### src/rtl/ccg_pkg.sv
`default_nettype none
// +----------------------------------------------------------------------------+
// | Module   : ccg_pkg                                                         |
// | Desc     : Shared types and width helpers for the crank/cam generator.     |
// | Revision : 1.0                                                             |
// +----------------------------------------------------------------------------+
package ccg_pkg;

    // Cam window indices are stored wide so out-of-range settings never alias a real tooth.
    localparam int CAM_TW_MAX = 16;

    typedef struct packed {
        logic [CAM_TW_MAX-1:0] start;
        logic [CAM_TW_MAX-1:0] stop;
        logic                  phase;
    } cam_win_t;

    function automatic int ccg_tooth_w(input int teeth);
        return $clog2(teeth);
    endfunction

    // Tick counter must hold the gap top (MISSING+1)*(T+1)-1.
    function automatic int ccg_tcnt_w(input int per_w, input int missing);
        return per_w + $clog2(missing + 2);
    endfunction

endpackage
`default_nettype wire

### src/rtl/ccg_cam_win.sv
`default_nettype none
// +----------------------------------------------------------------------------+
// | Module   : ccg_cam_win                                                     |
// | Desc     : One cam channel; opens/closes its window on tooth changes.      |
// | Revision : 1.0                                                             |
// +----------------------------------------------------------------------------+
module ccg_cam_win
    import ccg_pkg::*;
#(
    parameter int   TOOTH_W  = 6,
    parameter logic CAM_IDLE = 1'b1
) (
    input  logic               clk,
    input  logic               rst,
    input  logic               i_chg,
    input  logic [TOOTH_W-1:0] i_tooth,
    input  logic               i_phase,
    input  cam_win_t           i_win,
    output logic               o_cam
);

    logic [CAM_TW_MAX-1:0] w_tooth_x;
    logic                  r_cam;

    assign w_tooth_x = CAM_TW_MAX'(i_tooth);

    // Stop is tested first so a start==stop window never opens.
    always_ff @(posedge clk or posedge rst) begin
        if (rst) begin
            r_cam <= CAM_IDLE;
        end else if (i_chg) begin
            if (w_tooth_x == i_win.stop) begin
                r_cam <= CAM_IDLE;
            end else if ((w_tooth_x == i_win.start) && (i_phase == i_win.phase)) begin
                r_cam <= ~CAM_IDLE;
            end
        end
    end

    assign o_cam = r_cam;

endmodule
`default_nettype wire

### src/rtl/crank_cam_gen.sv
`default_nettype none
// +----------------------------------------------------------------------------+
// | Module   : crank_cam_gen                                                   |
// | Desc     : N-M crank wheel and cam window generator with speed ramp.       |
// | Revision : 1.0                                                             |
// +----------------------------------------------------------------------------+
module crank_cam_gen
    import ccg_pkg::*;
#(
    parameter int   TEETH    = 60,
    parameter int   MISSING  = 2,
    parameter int   PRESC_W  = 8,
    parameter int   PER_W    = 8,
    parameter int   CAM_CH   = 1,
    parameter logic CAM_IDLE = 1'b1,
    localparam int  TOOTH_W  = ccg_tooth_w(TEETH)
) (
    input  logic                      clk,
    input  logic                      rst,
    input  logic                      i_en,
    input  logic [PRESC_W-1:0]        i_presc_top,
    input  logic [PER_W-1:0]          i_per_target,
    input  logic [PER_W-1:0]          i_ramp_step,
    input  logic [CAM_CH*TOOTH_W-1:0] i_cam_start,
    input  logic [CAM_CH*TOOTH_W-1:0] i_cam_stop,
    input  logic [CAM_CH-1:0]         i_cam_phase_sel,
    output logic                      o_vr,
    output logic [CAM_CH-1:0]         o_cam,
    output logic [TOOTH_W-1:0]        o_tooth,
    output logic                      o_cyc_phase,
    output logic                      o_rev_stb
);

    localparam int                  c_tcnt_w = ccg_tcnt_w(PER_W, MISSING);
    localparam logic [TOOTH_W-1:0]  c_last   = TOOTH_W'(TEETH - MISSING - 1);
    localparam logic [c_tcnt_w-1:0] c_mult   = c_tcnt_w'(MISSING + 1);

    logic                r_loaded;
    logic [PRESC_W-1:0]  r_pcnt;
    logic [PRESC_W-1:0]  r_presc;
    logic [c_tcnt_w-1:0] r_tcnt;
    logic [TOOTH_W-1:0]  r_tooth;
    logic                r_vr;
    logic                r_cyc_phase;
    logic                r_rev_stb;
    logic [PER_W-1:0]    r_per_cur;
    cam_win_t            r_win    [CAM_CH];

    cam_win_t            w_win_in [CAM_CH];
    logic [PER_W-1:0]    w_t;
    logic [c_tcnt_w-1:0] w_gap_top;
    logic [c_tcnt_w-1:0] w_top;
    logic [c_tcnt_w-1:0] w_half;
    logic                w_tick;
    logic                w_wrap;
    logic                w_rev;
    logic [TOOTH_W-1:0]  w_tooth_nxt;
    logic                w_phase_nxt;
    logic [PER_W-1:0]    w_per_nxt;

    assign w_t         = (r_per_cur == '0) ? PER_W'(1) : r_per_cur;
    assign w_gap_top   = c_mult * (c_tcnt_w'(w_t) + c_tcnt_w'(1)) - c_tcnt_w'(1);
    assign w_top       = (r_tooth == c_last) ? w_gap_top : c_tcnt_w'(w_t);
    assign w_half      = w_top >> 1;
    assign w_tick      = i_en && r_loaded && (r_pcnt == r_presc);
    assign w_wrap      = w_tick && (r_tcnt == w_top);
    assign w_rev       = w_wrap && (r_tooth == c_last);
    assign w_tooth_nxt = (r_tooth == c_last) ? '0 : r_tooth + TOOTH_W'(1);
    assign w_phase_nxt = r_cyc_phase ^ w_rev;

    always_comb begin
        w_per_nxt = i_per_target;
        if (i_ramp_step != '0) begin
            if (r_per_cur > i_per_target) begin
                if ((r_per_cur - i_per_target) > i_ramp_step) begin
                    w_per_nxt = r_per_cur - i_ramp_step;
                end
            end else if (r_per_cur < i_per_target) begin
                if ((i_per_target - r_per_cur) > i_ramp_step) begin
                    w_per_nxt = r_per_cur + i_ramp_step;
                end
            end
        end
    end

    // per_cur cannot reset to a live input; the first enabled cycle loads it
    // together with the shadows and counting starts on the following cycle.
    always_ff @(posedge clk or posedge rst) begin
        if (rst) begin
            r_loaded    <= 1'b0;
            r_pcnt      <= '0;
            r_presc     <= '0;
            r_tcnt      <= '0;
            r_tooth     <= '0;
            r_vr        <= 1'b0;
            r_cyc_phase <= 1'b0;
            r_rev_stb   <= 1'b0;
            r_per_cur   <= '0;
            for (int c = 0; c < CAM_CH; c++) begin
                r_win[c] <= '0;
            end
        end else begin
            r_rev_stb <= 1'b0;
            if (i_en && !r_loaded) begin
                r_loaded  <= 1'b1;
                r_per_cur <= i_per_target;
                r_presc   <= i_presc_top;
                for (int c = 0; c < CAM_CH; c++) begin
                    r_win[c] <= w_win_in[c];
                end
            end else if (i_en) begin
                r_pcnt <= (r_pcnt == r_presc) ? '0 : r_pcnt + PRESC_W'(1);
                if (w_wrap) begin
                    r_tcnt  <= '0;
                    r_vr    <= 1'b0;
                    r_tooth <= w_tooth_nxt;
                    if (w_rev) begin
                        r_rev_stb   <= 1'b1;
                        r_cyc_phase <= ~r_cyc_phase;
                        r_per_cur   <= w_per_nxt;
                        r_presc     <= i_presc_top;
                        for (int c = 0; c < CAM_CH; c++) begin
                            r_win[c] <= w_win_in[c];
                        end
                    end
                end else if (w_tick) begin
                    r_tcnt <= r_tcnt + c_tcnt_w'(1);
                    if (r_tcnt == w_half) begin
                        r_vr <= 1'b1;
                    end
                end
            end
        end
    end

    generate
        for (genvar c = 0; c < CAM_CH; c++) begin : g_cam
            assign w_win_in[c].start = CAM_TW_MAX'(i_cam_start[c*TOOTH_W +: TOOTH_W]);
            assign w_win_in[c].stop  = CAM_TW_MAX'(i_cam_stop[c*TOOTH_W +: TOOTH_W]);
            assign w_win_in[c].phase = i_cam_phase_sel[c];

            ccg_cam_win #(
                .TOOTH_W  (TOOTH_W),
                .CAM_IDLE (CAM_IDLE)
            ) u_cam_win (
                .clk     (clk),
                .rst     (rst),
                .i_chg   (w_wrap),
                .i_tooth (w_tooth_nxt),
                .i_phase (w_phase_nxt),
                .i_win   (r_win[c]),
                .o_cam   (o_cam[c])
            );
        end
    endgenerate

    assign o_vr        = r_vr;
    assign o_tooth     = r_tooth;
    assign o_cyc_phase = r_cyc_phase;
    assign o_rev_stb   = r_rev_stb;

endmodule
`default_nettype wire

### config.mk
export PLATFORM = asap7
export DESIGN_NAME = crank_cam_gen
export DESIGN_NICKNAME = d
export VERILOG_FILES = /design/src/rtl/ccg_pkg.sv /design/src/rtl/ccg_cam_win.sv /design/src/rtl/crank_cam_gen.sv
export SDC_FILE = /design/constraint.sdc
export NUM_CORES = 1
export LEC_CHECK = 0
export ABC_AREA = 1
export BUFFER_PORTS_ARGS = -buffer_cell BUFx2_ASAP7_75t_R
export CAP_MARGIN = 20
export CORE_ASPECT_RATIO = 0.7
export CORE_MARGIN = 3
export CORE_UTILIZATION = 53
export CORNER = WC
export CTS_CLUSTER_SIZE = 10
export DETAILED_ROUTE_END_ITERATION = 10
export PLACE_DENSITY = 0.8
export SLEW_MARGIN = 10
export SYNTH_ARGS = -nofsm -noshare
export SYNTH_HDL_FRONTEND = slang
export SYNTH_SLANG_ARGS = --single-unit
### constraint.sdc
# times in ps, capacitances in fF
create_clock -name clk -period 1190 [get_ports clk]
set_input_delay 59.5 -clock clk [delete_from_list [all_inputs] [get_ports clk]]
set_output_delay 59.5 -clock clk [all_outputs]
set_load 5 [all_outputs]
After elaboration in Yosys (flattened, before gate mapping). Cells that the tools add are included.

Register bits after elaboration: 78. Output and inout port bits: 10.

Bitwise logic cells: 3. Add/sub/neg operators: 9. $mul: 1. Eq/ne operators: 7. Multiplexer cells: 32. Reductions and logical operators: 22. Order comparisons: 4.

Operators by type and width (count): $mux 33 (4); $mux 8 (15); $eq 6x16->1 (2); $mux 10 (3); $gt 8x8->1 (3); $sub 8x8->8 (3); $reduce_bool 2->1 (6); $add 10x1->10 const B (1); $eq 10x10->1 (1); $eq 10x9->1 (1); $mul 2x9->10 const A (1); $sub 10x1->10 const B (1); $add 8x1->9 const B (1); $mux 1 (9); $reduce_and 3->1 (3); $add 8x1->8 const B (1); $add 8x8->8 (1); $eq 8x8->1 (1); $logic_not 8->1 (1); $lt 8x8->1 (1); $reduce_and 4->1 (2); $reduce_bool 8->1 (1); $add 6x1->6 const B (1); $eq 6x6->1 const B (1); other kinds (7) (14).

Logic depth before layout (Yosys ltp). Gate-level depths: netlist of run 1.

Depth after elaboration: 14. Depth in mapped cells: 23. Gate-level depth less buffers: 20.

Hierarchy. Synthesis of run 1 repeated with hierarchy kept, for this count alone.

Cell total of the unflattened synthesis: 888. Area, all modules: 103.387 µm².

Modules (own cells, without submodules): crank_cam_gen (cells an instance 836, area each 97.482 µm², times used 1, seq. area each 21.608 µm²); ccg_cam_win (cells an instance 52, area each 5.905 µm², times used 1, seq. area each 0.379 µm²).

Least setup slack after synthesis of run 1. Ideal clock, no wire load.

Kind: reg2reg. From: register r_per_cur[1]. To: register r_per_cur[6]. Setup slack: 297.4 ps. Arrival time: 856.5 ps. Setup time: 36.0 ps. Stages on the path, launching flop included: 21. Period minus slack after synthesis: 892.6 ps. Buffers on the path: 3. Data required time: 1154.0 ps. Path through: DFFASRHQNx1 > BUFx6f > NOR2x2 > XOR2x2 > INVx3 > XOR2x2 > FAx1 > OAI21x1 > AOI21x1 > AOI21x1 > INVx1 > AOI21x1 > AOI21x1 > NOR2x1 > NAND3x1 > NOR2x2 > AOI21x1 > BUFx6f > BUFx12f > NAND2x2 > NAND2x2.

Word-level cells in the longest chain between the ends: 11. Elaborated cells on any way between the ends: 29. Those cells by class: add/sub: 6; mul: 1; order compare: 4; eq/ne: 1; mux: 11; reduce/logical: 6.

RTL lines: start, declared (line crank_cam_gen.sv:46) `logic [PER_W-1:0] r_per_cur;`; start signal, assigned (line crank_cam_gen.sv:106) `r_per_cur <= i_per_target;`; start signal, assigned (line crank_cam_gen.sv:120) `r_per_cur <= w_per_nxt;`; $logic_not 8->1 (line crank_cam_gen.sv:61) `assign w_t = (r_per_cur == '0) ? PER_W'(1) : r_per_cur;`; $mux 8 (line crank_cam_gen.sv:61); $add 8x1->9 (line crank_cam_gen.sv:62) `assign w_gap_top = c_mult * (c_tcnt_w'(w_t) + c_tcnt_w'(1)) - c_tcnt_w'(1);`; $mul 2x9->10 (line crank_cam_gen.sv:62); $sub 10x1->10 (line crank_cam_gen.sv:62); $mux 10 (line crank_cam_gen.sv:63) `assign w_top = (r_tooth == c_last) ? w_gap_top : c_tcnt_w'(w_t);`; $eq 10x10->1 (line crank_cam_gen.sv:66) `assign w_wrap = w_tick && (r_tcnt == w_top);`; $logic_and 1x1->1 (line crank_cam_gen.sv:66); $logic_and 1x1->1 (line crank_cam_gen.sv:67) `assign w_rev = w_wrap && (r_tooth == c_last);`; $reduce_bool 2->1 (no source line); $reduce_and 3->1 (no source line).

Parallel ways exist; a longest one is shown, timed or not. The select of a mux whose other input is x is not followed. A chain may end at the register's enable or synchronous reset.

Worst setup path after layout of run 1.
From: register r_per_cur[2]. To: register r_win[21] (netlist bit).

Word-level cells in the longest chain between the ends: 11. Elaborated cells on any way between the ends: 12. Those cells by class: add/sub: 2; mul: 1; eq/ne: 1; mux: 2; reduce/logical: 6.

RTL lines: $logic_not 8->1 (line crank_cam_gen.sv:61); $mux 8 * (line crank_cam_gen.sv:61); $add 8x1->9 (line crank_cam_gen.sv:62); $mul 2x9->10 (line crank_cam_gen.sv:62); $sub 10x1->10 (line crank_cam_gen.sv:62); $mux 10 * (line crank_cam_gen.sv:63); $eq 10x10->1 * (line crank_cam_gen.sv:66); $logic_and 1x1->1 * (line crank_cam_gen.sv:66); $logic_and 1x1->1 (line crank_cam_gen.sv:67); $reduce_bool 2->1 (no source line); $reduce_and 3->1 (no source line) *; end signal, assigned by index (line crank_cam_gen.sv:109) `r_win[c] <= w_win_in[c];`; end signal, assigned by index (line crank_cam_gen.sv:123) `r_win[c] <= w_win_in[c];`; end, declared (line crank_cam_gen.sv:47) `cam_win_t r_win [CAM_CH];`.

Mark *: on every way between the ends. The rest lies on a longest branch, timed or not.

==> results of run 1 <==
[sequential cells by signal, summed over array words and instances (netlist names), 6 cells and up]
register / cells
r_win: 13
r_pcnt: 8
r_presc: 8
o_tooth: 6
r_tcnt: 10
r_per_cur: 8
[cells in the final DEF (no fill, tap or decap), types with 2 or more instances in the layout]
| cell type | instances |
|---|---|
| AND4x1_ASAP7_75t_R | 7 |
| AND2x2_ASAP7_75t_R | 38 |
| OR3x1_ASAP7_75t_R | 12 |
| AOI211x1_ASAP7_75t_R | 5 |
| XOR2x2_ASAP7_75t_R | 44 |
| XNOR2x2_ASAP7_75t_R | 11 |
| FAx1_ASAP7_75t_R | 14 |
| NAND2x1_ASAP7_75t_R | 120 |
| DFFASRHQNx1_ASAP7_75t_R | 58 |
| INVx2_ASAP7_75t_R | 4 |
| BUFx4_ASAP7_75t_R | 9 |
| NAND2x2_ASAP7_75t_R | 23 |
| NOR3x1_ASAP7_75t_R | 7 |
| BUFx8_ASAP7_75t_R | 2 |
| TIEHIx1_ASAP7_75t_R | 58 |
| AOI21x1_ASAP7_75t_R | 52 |
| MAJx2_ASAP7_75t_R | 8 |
| AO21x1_ASAP7_75t_R | 26 |
| AND3x1_ASAP7_75t_R | 37 |
| OR2x2_ASAP7_75t_R | 3 |
| OA21x2_ASAP7_75t_R | 13 |
| NAND3x1_ASAP7_75t_R | 16 |
| INVx3_ASAP7_75t_R | 2 |
| NOR2x2_ASAP7_75t_R | 5 |
| BUFx2_ASAP7_75t_R | 83 |
| INVx1_ASAP7_75t_R | 134 |
| OAI21x1_ASAP7_75t_R | 75 |
| NOR2x1_ASAP7_75t_R | 94 |
| OAI22x1_ASAP7_75t_R | 2 |
[worst max-delay path: cells and delay by family (launching register included)]
family / cells / cell delay (ps)
xor gates and xnor gates: 1 / 58
AOI/OAI and AO/OA: 7 / 265
and+or+nand+nor: 6 / 215
buffers and inverters: 3 / 205
DFF: 1 / 171
adders and majority gates: 1 / 71
[worst min-delay path by stage]
stage / from / to / slack (ps)
2_1_floorplan: i_presc_top[0] / r_presc[0] / 59
5_1_grt: i_en / r_loaded / 4
3_3_place_gp: i_presc_top[6] / r_presc[6] / 88
3_5_place_dp: o_vr / o_vr / 88
4_1_cts: rst / r_tcnt[2] / 2
6_report: i_en / r_loaded / 8
[power groups by stage]
stage	clock network (mW)	logic, mW	registers, mW
after floorplan	0	0.132	0.0473
after global placement	0	0.142	0.0496
after detailed placement	0	0.143	0.0498
after CTS	0.0362	0.145	0.0489
after global routing	0.0377	0.153	0.0496
final	0.0360	0.145	0.0488
[area by class of cell]
class / count / share of cell area
tie: 58 / 0.02314
clock buffer: 14 / 0.01476
inverter: 140 / 0.05693
sequential: 58 / 0.2006
multi-input combinational: 621 / 0.6268
tap: 82 / 0.02181
timing repair buffer: 82 / 0.05520
clock inverter: 1 / 0.0007981
[per-stage QoR]
step           instances  area, um2  power, mW  worst slack [ps]
4_1_cts             1055      109.5     0.2299             166.1
3_3_place_gp        1019      106.3     0.1916             191.9
6_report            1056      109.6     0.2302             162.2
2_1_floorplan        902      101.9     0.1796             297.4
5_1_grt             1056      109.6     0.2400             118.4
3_5_place_dp        1019      106.3     0.1931             169.5
[metal layers]
layer / GRT usage / up-vias / routed length, um / part of all wire
M7: 0 / - / 0 / 0
M2: 0.1605 / 3990 / 823 / 0.40
M1: - / 2827 / - / -
M3: 0.1086 / 492 / 889 / 0.43
M6: 0 / 0 / 1 / 0.00048
M5: 0.01573 / 2 / 69 / 0.033
M4: 0.02326 / 58 / 284 / 0.14
[timing repair]
action                    CTS  global route
hold buffers               21             1
hold endpoints to repair   21             2
gates resized for setup     0             0
[cells in the mapped netlist (8+ instances only)]
cell type                instances
DFFASRHQNx1_ASAP7_75t_R         58
OA21x2_ASAP7_75t_R              13
AOI21x1_ASAP7_75t_R             52
NAND2x2_ASAP7_75t_R             23
XNOR2x2_ASAP7_75t_R             11
NAND3x1_ASAP7_75t_R             16
NAND2x1_ASAP7_75t_R            120
FAx1_ASAP7_75t_R                14
MAJx2_ASAP7_75t_R                8
NOR2x1_ASAP7_75t_R              94
OAI21x1_ASAP7_75t_R             75
AND2x2_ASAP7_75t_R              38
AO21x1_ASAP7_75t_R              26
INVx1_ASAP7_75t_R              135
OR3x1_ASAP7_75t_R               12
BUFx2_ASAP7_75t_R               12
XOR2x2_ASAP7_75t_R              44
AND3x1_ASAP7_75t_R              37
[kinds of logic (layout without fill, tap and decap cells)]
logic type / count (synthesis) / count (layout) / share of synthesized area
AND/OR/NAND/NOR: 367 / 367 / 0.3605
adder cells (fa/ha/maj): 22 / 22 / 0.03929
other: 1 / 58 / 0.0004398
flip-flops: 58 / 58 / 0.2211
buffers and inverters: 165 / 237 / 0.08767
AO/OA/AOI/OAI: 177 / 177 / 0.2023
XOR/XNOR: 55 / 55 / 0.08870
==> reports/metrics.yaml, run 1 <==
worst-r2r-cell-count: 18
floorplan.rows: 41
area_growth_syn_to_layout_pct: 10.22
routed_wire_length_per_instance_um: 1.957
netSwitchingPower_mw: 0.1084
timing.final.crit_share: 0.8637
ant_nets: 0
clockRootBuffer: "BUFx4_ASAP7_75t_R"
yosys_register_bits: 58
maximum_single_stage_delay_on_the_critical_path_ps: 171
rrSetupSlack_ps: 162
area_used_by_multi_input_combinational_logic_um2: 68.70
cpMaxStageDelayCell: "DFFASRHQNx1_ASAP7_75t_R"
grt_pass1_wl_mm: 3.267
internal_dissipation_mw: 0.1207
peak_clock_frequency_supported_by_timing_mhz: 973.0
cts.repair_timing.setup_buffer_count: 0
max-slew-margin-rel: 0.3231
timing.final.setup_violations: 0
ys_types: 40
final-seq-area_um2: 21.99
post_synth_inst_count: 845
critical_path.max_fanout: 12
final_antenna_diode_count: 0
crit_path_end_kind: "flop"
rsz_0062_raised_after_global_routing: "false"
worstPathCellList: "INVx2 -> AOI21x1 -> NOR2x2 -> XOR2x2 -> FAx1 -> OAI21x1 -> AOI21x1 -> AOI21x1 -> INVx1 -> AOI21x1 -> AOI21x1 -> NOR2x1 -> NAND3x1 -> NOR2x2 -> AOI21x1 -> BUFx2 -> NAND2x2 -> NAND2x2"
chipHeight_um: 17.46
cts.sink_count: 58
irDropWorstVdd_v: 0.001212
period_minus_slack_ps: 1028
swShare: 0.4708
seqPwrFrac: 0.212
async_flop_share: 1.000
start_kind: "flop"
avgSynthCellArea_um2: 0.1177
timing.setup.critical_path_class: "flop to flop"
buffer_ports.inserted: 49
io_pins: 50
num_vias: 7369
crit_end: "r_win[21]"
powerDensity_nw_per_um2: 2100
setup-tns-final_ps: 0
ctsLongestPathBuffers: 2
r2r_end: "r_win[21]"
gp_routability_congestion: 0.5926
clockPowerShare: 0.156
cp.required_ps: 1249
final-hold-violation-count: 0
drt_first_pass_iters: 4
maxCapViolations: 0
data_arrival_time_at_the_worst_slack_endpoint_ps: 1087
holdCritPathClass: "input port to flop"
pwr-share-comb: 0.631
reg2reg_from: "r_per_cur[2]"
postSynth.topFlopCell: "DFFASRHQNx1_ASAP7_75t_R"
wirelength_mm: 2.067
p_leak_nw: 1112
final_net_count: 1024
cts_inserted_buffers: 9
tritoncts_clock_tree: "done"
critical_path.startpoint: "r_per_cur[2]"
first_global_vias: 6578
cts_htree_levels: 3
fin_worst_skew_ps: 6.083
synth.top_cells.by_area: "DFFASRHQNx1_ASAP7_75t_R, NAND2x1_ASAP7_75t_R, OAI21x1_ASAP7_75t_R"
outcome: "finished, final reports clean"
grt_start_max_net_pins: 31
die-width_um: 22.37
post_synth_instance_area_um2: 99.45
start_util: 0.5509
worst_hold_slack_ps: 8.177
share_of_post_route_cells_with_drive_strength_above_1: 0.2577
route.detailed.drc: 0
global_route.overflow_total: 0
core_area_um2: 180.5
worst_setup_hold_path_clk_slew_ps: 29
hpwlAfterDp_mm: 1.692
die_area_um2: 390.6
worstMarginPinSlew_ps: 216.6
synth.top_cell.area_share: 0.2211
count_of_final_max_slew_check_failures: 0
vias_per_cell: 6.978
timing.critical_path.mode_cell: "AOI21x1_ASAP7_75t_R"
n_fill_cell: 980
grt_util_all_layers: 0.06306
hold_path_depth: 2
fin_util: 0.6072
drt-initial-drc-count: 126
synth_area_leader_cell: "DFFASRHQNx1_ASAP7_75t_R"
clkLatencyLatePin_ps: 91
synth_warnings: 1
ys_seq_area_frac: 0.2211
Power figures use the tool's default switching activity.
==> run 2: changes to the inputs <==
--- a/config.mk
+++ b/config.mk
@@ -15,6 +15,7 @@
 export CTS_CLUSTER_SIZE = 10
 export DETAILED_ROUTE_END_ITERATION = 10
 export PLACE_DENSITY = 0.8
+export RECOVER_POWER = 25
 export SLEW_MARGIN = 10
 export SYNTH_ARGS = -nofsm -noshare
 export SYNTH_HDL_FRONTEND = slang
==> run 2 against run 1 <==
Compared with the run above:
- clock-buffer cell count is the same
- cell area is essentially flat
- non-clock buffer count is the same
- die area is the same
- register-to-register slack is essentially flat
- the run now ends with slew limit unresolved
- via count is the same
- largest cell class unchanged
- largest power group unchanged
==> reports/metrics.yaml, run 2 (synthesis gave the netlist of run 1 again) <==
fin_util: 0.6070  # was 0.6072
rrSetupSlack_ps: 162  # about the same
routed_wire_length_per_instance_um: 1.957  # unchanged
area_growth_syn_to_layout_pct: 10.19  # was 10.22%
cp.buffers_inverters: 3  # unchanged
critical_path.max_fanout: 12  # unchanged
num_vias: 7369  # unchanged
die-width_um: 22.37  # unchanged
crit_path_end_kind: "flop"  # unchanged
clockRootBuffer: "BUFx4_ASAP7_75t_R"  # unchanged
core_area_um2: 180.5  # unchanged
fin_worst_skew_ps: 6.083  # unchanged
clkLatencyLatePin_ps: 91  # about the same
worst-r2r-cell-count: 18  # unchanged
reg_with_most_ffs: "r_win"  # unchanged
cts_inserted_buffers: 9  # unchanged
internal_dissipation_mw: 0.1208  # was 0.1207 mW
r2r_end: "r_win[21]"  # unchanged
die_area_um2: 390.6  # unchanged
drt-initial-drc-count: 126  # unchanged
data_arrival_time_at_the_worst_slack_endpoint_ps: 1087  # about the same
maximum_single_stage_delay_on_the_critical_path_ps: 171  # about the same
final_net_count: 1024  # unchanged
cts_htree_levels: 3  # unchanged
p_leak_nw: 1112  # about the same
grt_pass1_wl_mm: 3.267  # unchanged
ant_nets: 0  # unchanged
gp_routability_congestion: 0.5926  # unchanged
holdPathEnd: "r_loaded"  # unchanged
max-slew-margin-rel: -0.3594  # was 0.3231
wirelength_mm: 2.067  # unchanged
largest_register_ff_count: 13  # unchanged
setup-tns-final_ps: 0  # unchanged
buffer_ports.inserted: 49  # unchanged
rsz_0062_raised_after_global_routing: "false"  # unchanged
seqPwrFrac: 0.212  # about the same
ctsLongestPathBuffers: 2  # unchanged
hold_path_depth: 2  # unchanged
irDropWorstVdd_v: 0.001213  # was 0.001212 V
holdCritPathClass: "input port to flop"  # unchanged
worst_hold_slack_ps: 8.177  # unchanged
cp.required_ps: 1249  # about the same
biggestRegsByFlops: "r_win x13, r_tcnt x10"  # unchanged
min_from: "i_en"  # unchanged
grt_util_all_layers: 0.06306  # unchanged
total_power_mw: 0.2302  # about the same
clockPowerShare: 0.156  # about the same
swShare: 0.4707  # was 0.4708
netSwitchingPower_mw: 0.1084  # about the same
share_of_post_route_cells_with_drive_strength_above_1: 0.2567  # was 0.2577
timing.final.crit_share: 0.8637  # unchanged
final_common_cell: "INVx1_ASAP7_75t_R"  # unchanged
timing.critical_path.mode_cell: "AOI21x1_ASAP7_75t_R"  # unchanged
peak_clock_frequency_supported_by_timing_mhz: 973.0  # unchanged
timing.setup.critical_path_class: "flop to flop"  # unchanged
powerDensity_nw_per_um2: 2101  # was 2100 nW/um2
maxCapViolations: 0  # unchanged
cpMaxStageDelayCell: "DFFASRHQNx1_ASAP7_75t_R"  # unchanged
drt_first_pass_iters: 4  # unchanged
route.detailed.drc: 0  # unchanged
dp.cells: 1019  # unchanged
cts.sink_count: 58  # unchanged
final_antenna_diode_count: 0  # unchanged
global_route.overflow_total: 0  # unchanged
final-hold-violation-count: 0  # unchanged
pwr-share-comb: 0.631  # about the same
io_pins: 50  # unchanged
floorplan.rows: 41  # unchanged
worst_path_dominant_cell_family: "compound AO/OA/AOI/OAI gates"  # unchanged
timing.final.setup_violations: 0  # unchanged
worstPathCellList: "INVx2 -> AOI21x1 -> NOR2x2 -> XOR2x2 -> FAx1 -> OAI21x1 -> AOI21x1 -> AOI21x1 -> INVx1 -> AOI21x1 -> AOI21x1 -> NOR2x1 -> NAND3x1 -> NOR2x2 -> AOI21x1 -> BUFx2 -> NAND2x2 -> NAND2x2"  # unchanged
reg2reg_from: "r_per_cur[2]"  # unchanged
vias_per_cell: 6.978  # unchanged
layoutNonFillerInstCount: 1056  # unchanged
worst_setup_hold_path_clk_slew_ps: 29  # about the same
outcome: "finished with violations"  # was finished, final reports clean
count_of_final_max_slew_check_failures: 31  # was 0
period_minus_slack_ps: 1028  # unchanged
first_global_vias: 6578  # unchanged
cts.repair_timing.setup_buffer_count: 0  # unchanged
tritoncts_clock_tree: "done"  # unchanged
grt_start_max_net_pins: 31  # unchanged
chipHeight_um: 17.46  # unchanged
hpwlAfterDp_mm: 1.692  # unchanged
worstMarginPinSlew_ps: 435.0  # was 216.6 ps
violations: "slew limit"
start_util: 0.5509  # unchanged
layout_common_cells: "INVx1_ASAP7_75t_R, NAND2x1_ASAP7_75t_R, NOR2x1_ASAP7_75t_R"  # unchanged
start_kind: "flop"  # unchanged
==> run 2: cell types whose count changed in the layout (fill, tap and decap cells not counted) <==
cell / delta
INVx1_ASAP7_75t_R: +1
INVx3_ASAP7_75t_R: -1
==> run 2: stage by stage <==
| step | setup slack (ps) | instance area (um2) |
|---|---|---|
| after CTS | 166.1 | 109.5 |
| final | 162.2 | 109.6 |
| after floorplan | 297.4 | 101.9 |
| after detailed placement | 169.5 | 106.3 |
| after global placement | 191.9 | 106.3 |
| after global routing | 118.4 | 109.6 |
==> run 2: worst max-delay path by stage <==
stage                       startpoint            to  cells past startpoint
after floorplan           r_per_cur[1]  r_per_cur[6]                     20
after global placement    r_per_cur[2]      r_win[0]                     18
after detailed placement  r_per_cur[2]     r_win[18]                     18
after CTS                 r_per_cur[2]      r_win[6]                     18
after global routing      r_per_cur[2]     r_win[18]                     18
final                     r_per_cur[2]     r_win[21]                     18
==> run 2: final cells by class <==
cell class              count  area, um2
multi-input cells         621      68.70
clock buffers              14      1.618
repair buffers             82      6.051
clock inverters             1    0.08748
fillers                   979      70.95
well taps                  82      2.391
tie cells                  58      2.537
flip-flops and latches     58      21.99
inverters                 140      6.211
==> run 2: per-layer routing <==
layer,GRT usage,share of wire,up-vias,routed length (um)
M7,0,0,-,0
M6,0,0.00048,0,1
M5,0.01573,0.033,2,69
M4,0.02326,0.14,58,284
M3,0.1086,0.43,492,889
M2,0.1605,0.40,3990,823
M1,-,-,2827,-
==> run 2: power groups by stage <==
| stage | registers (mW) | logic [mW] | clock network [mW] |
|---|---|---|---|
| CTS | 0.0489 | 0.145 | 0.0362 |
| finish | 0.0489 | 0.145 | 0.0360 |
| detailed placement | 0.0498 | 0.143 | 0 |
| global route | 0.0496 | 0.153 | 0.0377 |
| floorplan | 0.0473 | 0.132 | 0 |
| global placement | 0.0496 | 0.142 | 0 |
==> run 2: timing repair <==
action                                 CTS  global route
gates resized for setup                  0             0
hold buffers                            21             1
endpoints found under the hold margin   21             2
==> run 3: changes to the inputs <==
==> constraint.sdc (replaced) <==
# times in ps, capacitances in fF
create_clock -name clk -period 1190 [get_ports clk]
set_input_delay 119 -clock clk [delete_from_list [all_inputs] [get_ports clk]]
set_output_delay 119 -clock clk [all_outputs]
set_load 5 [all_outputs]
==> run 3 against run 2 <==
Compared with the run above:
- the run still ends with slew limit unresolved
- clock power about the same
- die area is the same
- combinational power about the same
- sequential cell count unchanged
- clock-buffer cell count is the same
- global-route usage hardly changed
- fmax hardly changed
- hold slack improved by 40 ps
- register-to-register slack hardly changed
==> reports/metrics.yaml, run 3 (synthesis gave the netlist of run 1 again) <==
hold_buffers: 0  # was 21
die_area_um2: 390.6  # unchanged
core_area_um2: 180.5  # unchanged
cp.required_ps: 1248  # was 1249 ps
irDropWorstVdd_v: 0.001201  # was 0.001213 V
outcome: "finished with violations"  # unchanged
peak_clock_frequency_supported_by_timing_mhz: 973.9  # was 973.0 MHz
worst_setup_hold_path_clk_slew_ps: 32  # was 29 ps
p_leak_nw: 1091  # was 1112 nW
route.detailed.drc: 0  # unchanged
drt_first_pass_iters: 4  # unchanged
setup-tns-final_ps: 0  # unchanged
grt_start_max_net_pins: 31  # unchanged
routed_wire_length_per_instance_um: 1.981  # was 1.957 um
count_of_final_max_slew_check_failures: 31  # unchanged
layout_common_cells: "INVx1_ASAP7_75t_R, NAND2x1_ASAP7_75t_R, NOR2x1_ASAP7_75t_R"  # unchanged
maxCapViolations: 0  # unchanged
drt-initial-drc-count: 129  # was 126
grt_pass1_wl_mm: 3.236  # was 3.267 mm
period_minus_slack_ps: 1027  # was 1028 ps
clockRootBuffer: "BUFx4_ASAP7_75t_R"  # unchanged
timing.setup.critical_path_class: "flop to flop"  # unchanged
clkLatencyLatePin_ps: 90  # was 91 ps
gp_routability_congestion: 0.5926  # unchanged
chipHeight_um: 17.46  # unchanged
floorplan.rows: 41  # unchanged
reg2reg_from: "r_per_cur[2]"  # unchanged
start_kind: "flop"  # unchanged
grt_util_all_layers: 0.06261  # was 0.06306
critical_path.max_fanout: 12  # unchanged
area_growth_syn_to_layout_pct: 8.576  # was 10.19%
worstMarginPinSlew_ps: 433.3  # was 435.0 ps
fin_worst_skew_ps: 5.903  # was 6.083 ps
timing.final.crit_share: 0.8629  # was 0.8637
data_arrival_time_at_the_worst_slack_endpoint_ps: 1085  # was 1087 ps
final-seq-area_um2: 21.99  # unchanged
final-hold-violation-count: 0  # unchanged
area_used_by_multi_input_combinational_logic_um2: 68.70  # unchanged
wirelength_mm: 2.048  # was 2.067 mm
vias_per_cell: 7.021  # was 6.978
reg_with_most_ffs: "r_win"  # unchanged
final_antenna_diode_count: 0  # unchanged
rrSetupSlack_ps: 163  # was 162 ps
rsz_0062_raised_after_global_routing: "false"  # unchanged
final_net_count: 1002  # was 1,024
tritoncts_clock_tree: "done"  # unchanged
n_fill_cell: 987  # was 979
violations: "slew limit"  # unchanged
io_pins: 50  # unchanged
cts-resized-gates: 0  # unchanged
global_route.overflow_total: 0  # unchanged
crit_path_end_kind: "flop"  # unchanged
max-slew-margin-rel: -0.3540  # was -0.3594
min_from: "i_cam_phase_sel"  # was i_en
num_vias: 7260  # was 7,369
cts.sink_count: 58  # unchanged
ant_nets: 0  # unchanged
holdCritPathClass: "input port to flop"  # unchanged
hpwlAfterDp_mm: 1.692  # unchanged
cts.repair_timing.setup_buffer_count: 0  # unchanged
worst-r2r-cell-count: 18  # unchanged
largest_register_ff_count: 13  # unchanged
cts_htree_levels: 3  # unchanged
holdPathEnd: "r_win[0]"  # was r_loaded
hold_path_depth: 3  # was 2
powerDensity_nw_per_um2: 2121  # was 2101 nW/um2
final_common_cell: "INVx1_ASAP7_75t_R"  # unchanged
start_util: 0.5509  # unchanged
r2r_end: "r_win[21]"  # unchanged
cts_inserted_buffers: 9  # unchanged
fin_util: 0.5981  # was 0.6070
timing.final.setup_violations: 0  # unchanged
ctsLongestPathBuffers: 2  # unchanged
biggestRegsByFlops: "r_win x13, r_tcnt x10"  # unchanged
share_of_post_route_cells_with_drive_strength_above_1: 0.2395  # was 0.2567
die-width_um: 22.37  # unchanged
buffer_ports.inserted: 49  # unchanged
first_global_vias: 6476  # was 6,578
-- run 3: through the flow --
stage | hold WS, ps | worst slack [ps] | area (um2) | power (mW) | std cells
after floorplan | 81.69 | 297.4 | 101.9 | 0.1796 | 902
after global placement | 89.24 | 191.9 | 106.3 | 0.1916 | 1019
after detailed placement | 87.54 | 169.5 | 106.3 | 0.1931 | 1019
after CTS | 46.72 | 166.1 | 108.0 | 0.2289 | 1034
after global routing | 44.30 | 118.6 | 108.0 | 0.2390 | 1034
final | 48.01 | 163.2 | 108.0 | 0.2290 | 1034
-- run 3: worst max-delay path by stage --
stage                    to  slack [ps]    startpoint
4_1_cts            r_win[6]         166  r_per_cur[2]
3_3_place_gp       r_win[0]         192  r_per_cur[2]
2_1_floorplan  r_per_cur[6]         297  r_per_cur[1]
5_1_grt           r_win[20]         119  r_per_cur[2]
6_report          r_win[21]         163  r_per_cur[2]
3_5_place_dp      r_win[18]         170  r_per_cur[2]
-- run 3: final cells by class --
type                    instances  area share
repair buffers                 60     0.04118
clock buffers                  14     0.01499
clock inverters                 1   0.0008102
inverters                     140     0.05752
flip-flops and latches         58      0.2036
tie cells                      58     0.02349
multi-input cells             621      0.6362
well taps                      82     0.02214
-- run 3: worst max-delay path, stage by stage, from the launching register on --
cell and delay (ps):
DFFASRHQNx1_ASAP7_75t_R 171, INVx2_ASAP7_75t_R 72, AOI21x1_ASAP7_75t_R 52, NOR2x2_ASAP7_75t_R 34, XOR2x2_ASAP7_75t_R 58, FAx1_ASAP7_75t_R 71
OAI21x1_ASAP7_75t_R 46, AOI21x1_ASAP7_75t_R 39, AOI21x1_ASAP7_75t_R 38, INVx1_ASAP7_75t_R 32, AOI21x1_ASAP7_75t_R 20, AOI21x1_ASAP7_75t_R 30
NOR2x1_ASAP7_75t_R 28, NAND3x1_ASAP7_75t_R 44, NOR2x2_ASAP7_75t_R 57, AOI21x1_ASAP7_75t_R 38, BUFx2_ASAP7_75t_R 103, NAND2x2_ASAP7_75t_R 32
NAND2x2_ASAP7_75t_R 20
-- run 3: metal layers --
| metal | GRT usage | routed length (um) | up-vias |
|---|---|---|---|
| M1 | - | - | 2782 |
| M2 | 0.1594 | 810 | 3928 |
| M3 | 0.1064 | 872 | 481 |
| M4 | 0.02375 | 286 | 65 |
| M5 | 0.01685 | 77 | 4 |
| M6 | 0 | 2 | 0 |
| M7 | 0 | 0 | - |
-- run 3: power by group --
group	internal (mW)	switching [mW]	leakage, nW
Sequential	0.0403	0.00843	126
Combinational	0.0604	0.0829	936
Clock	0.0193	0.0166	29.0
Total	0.120	0.108	1090
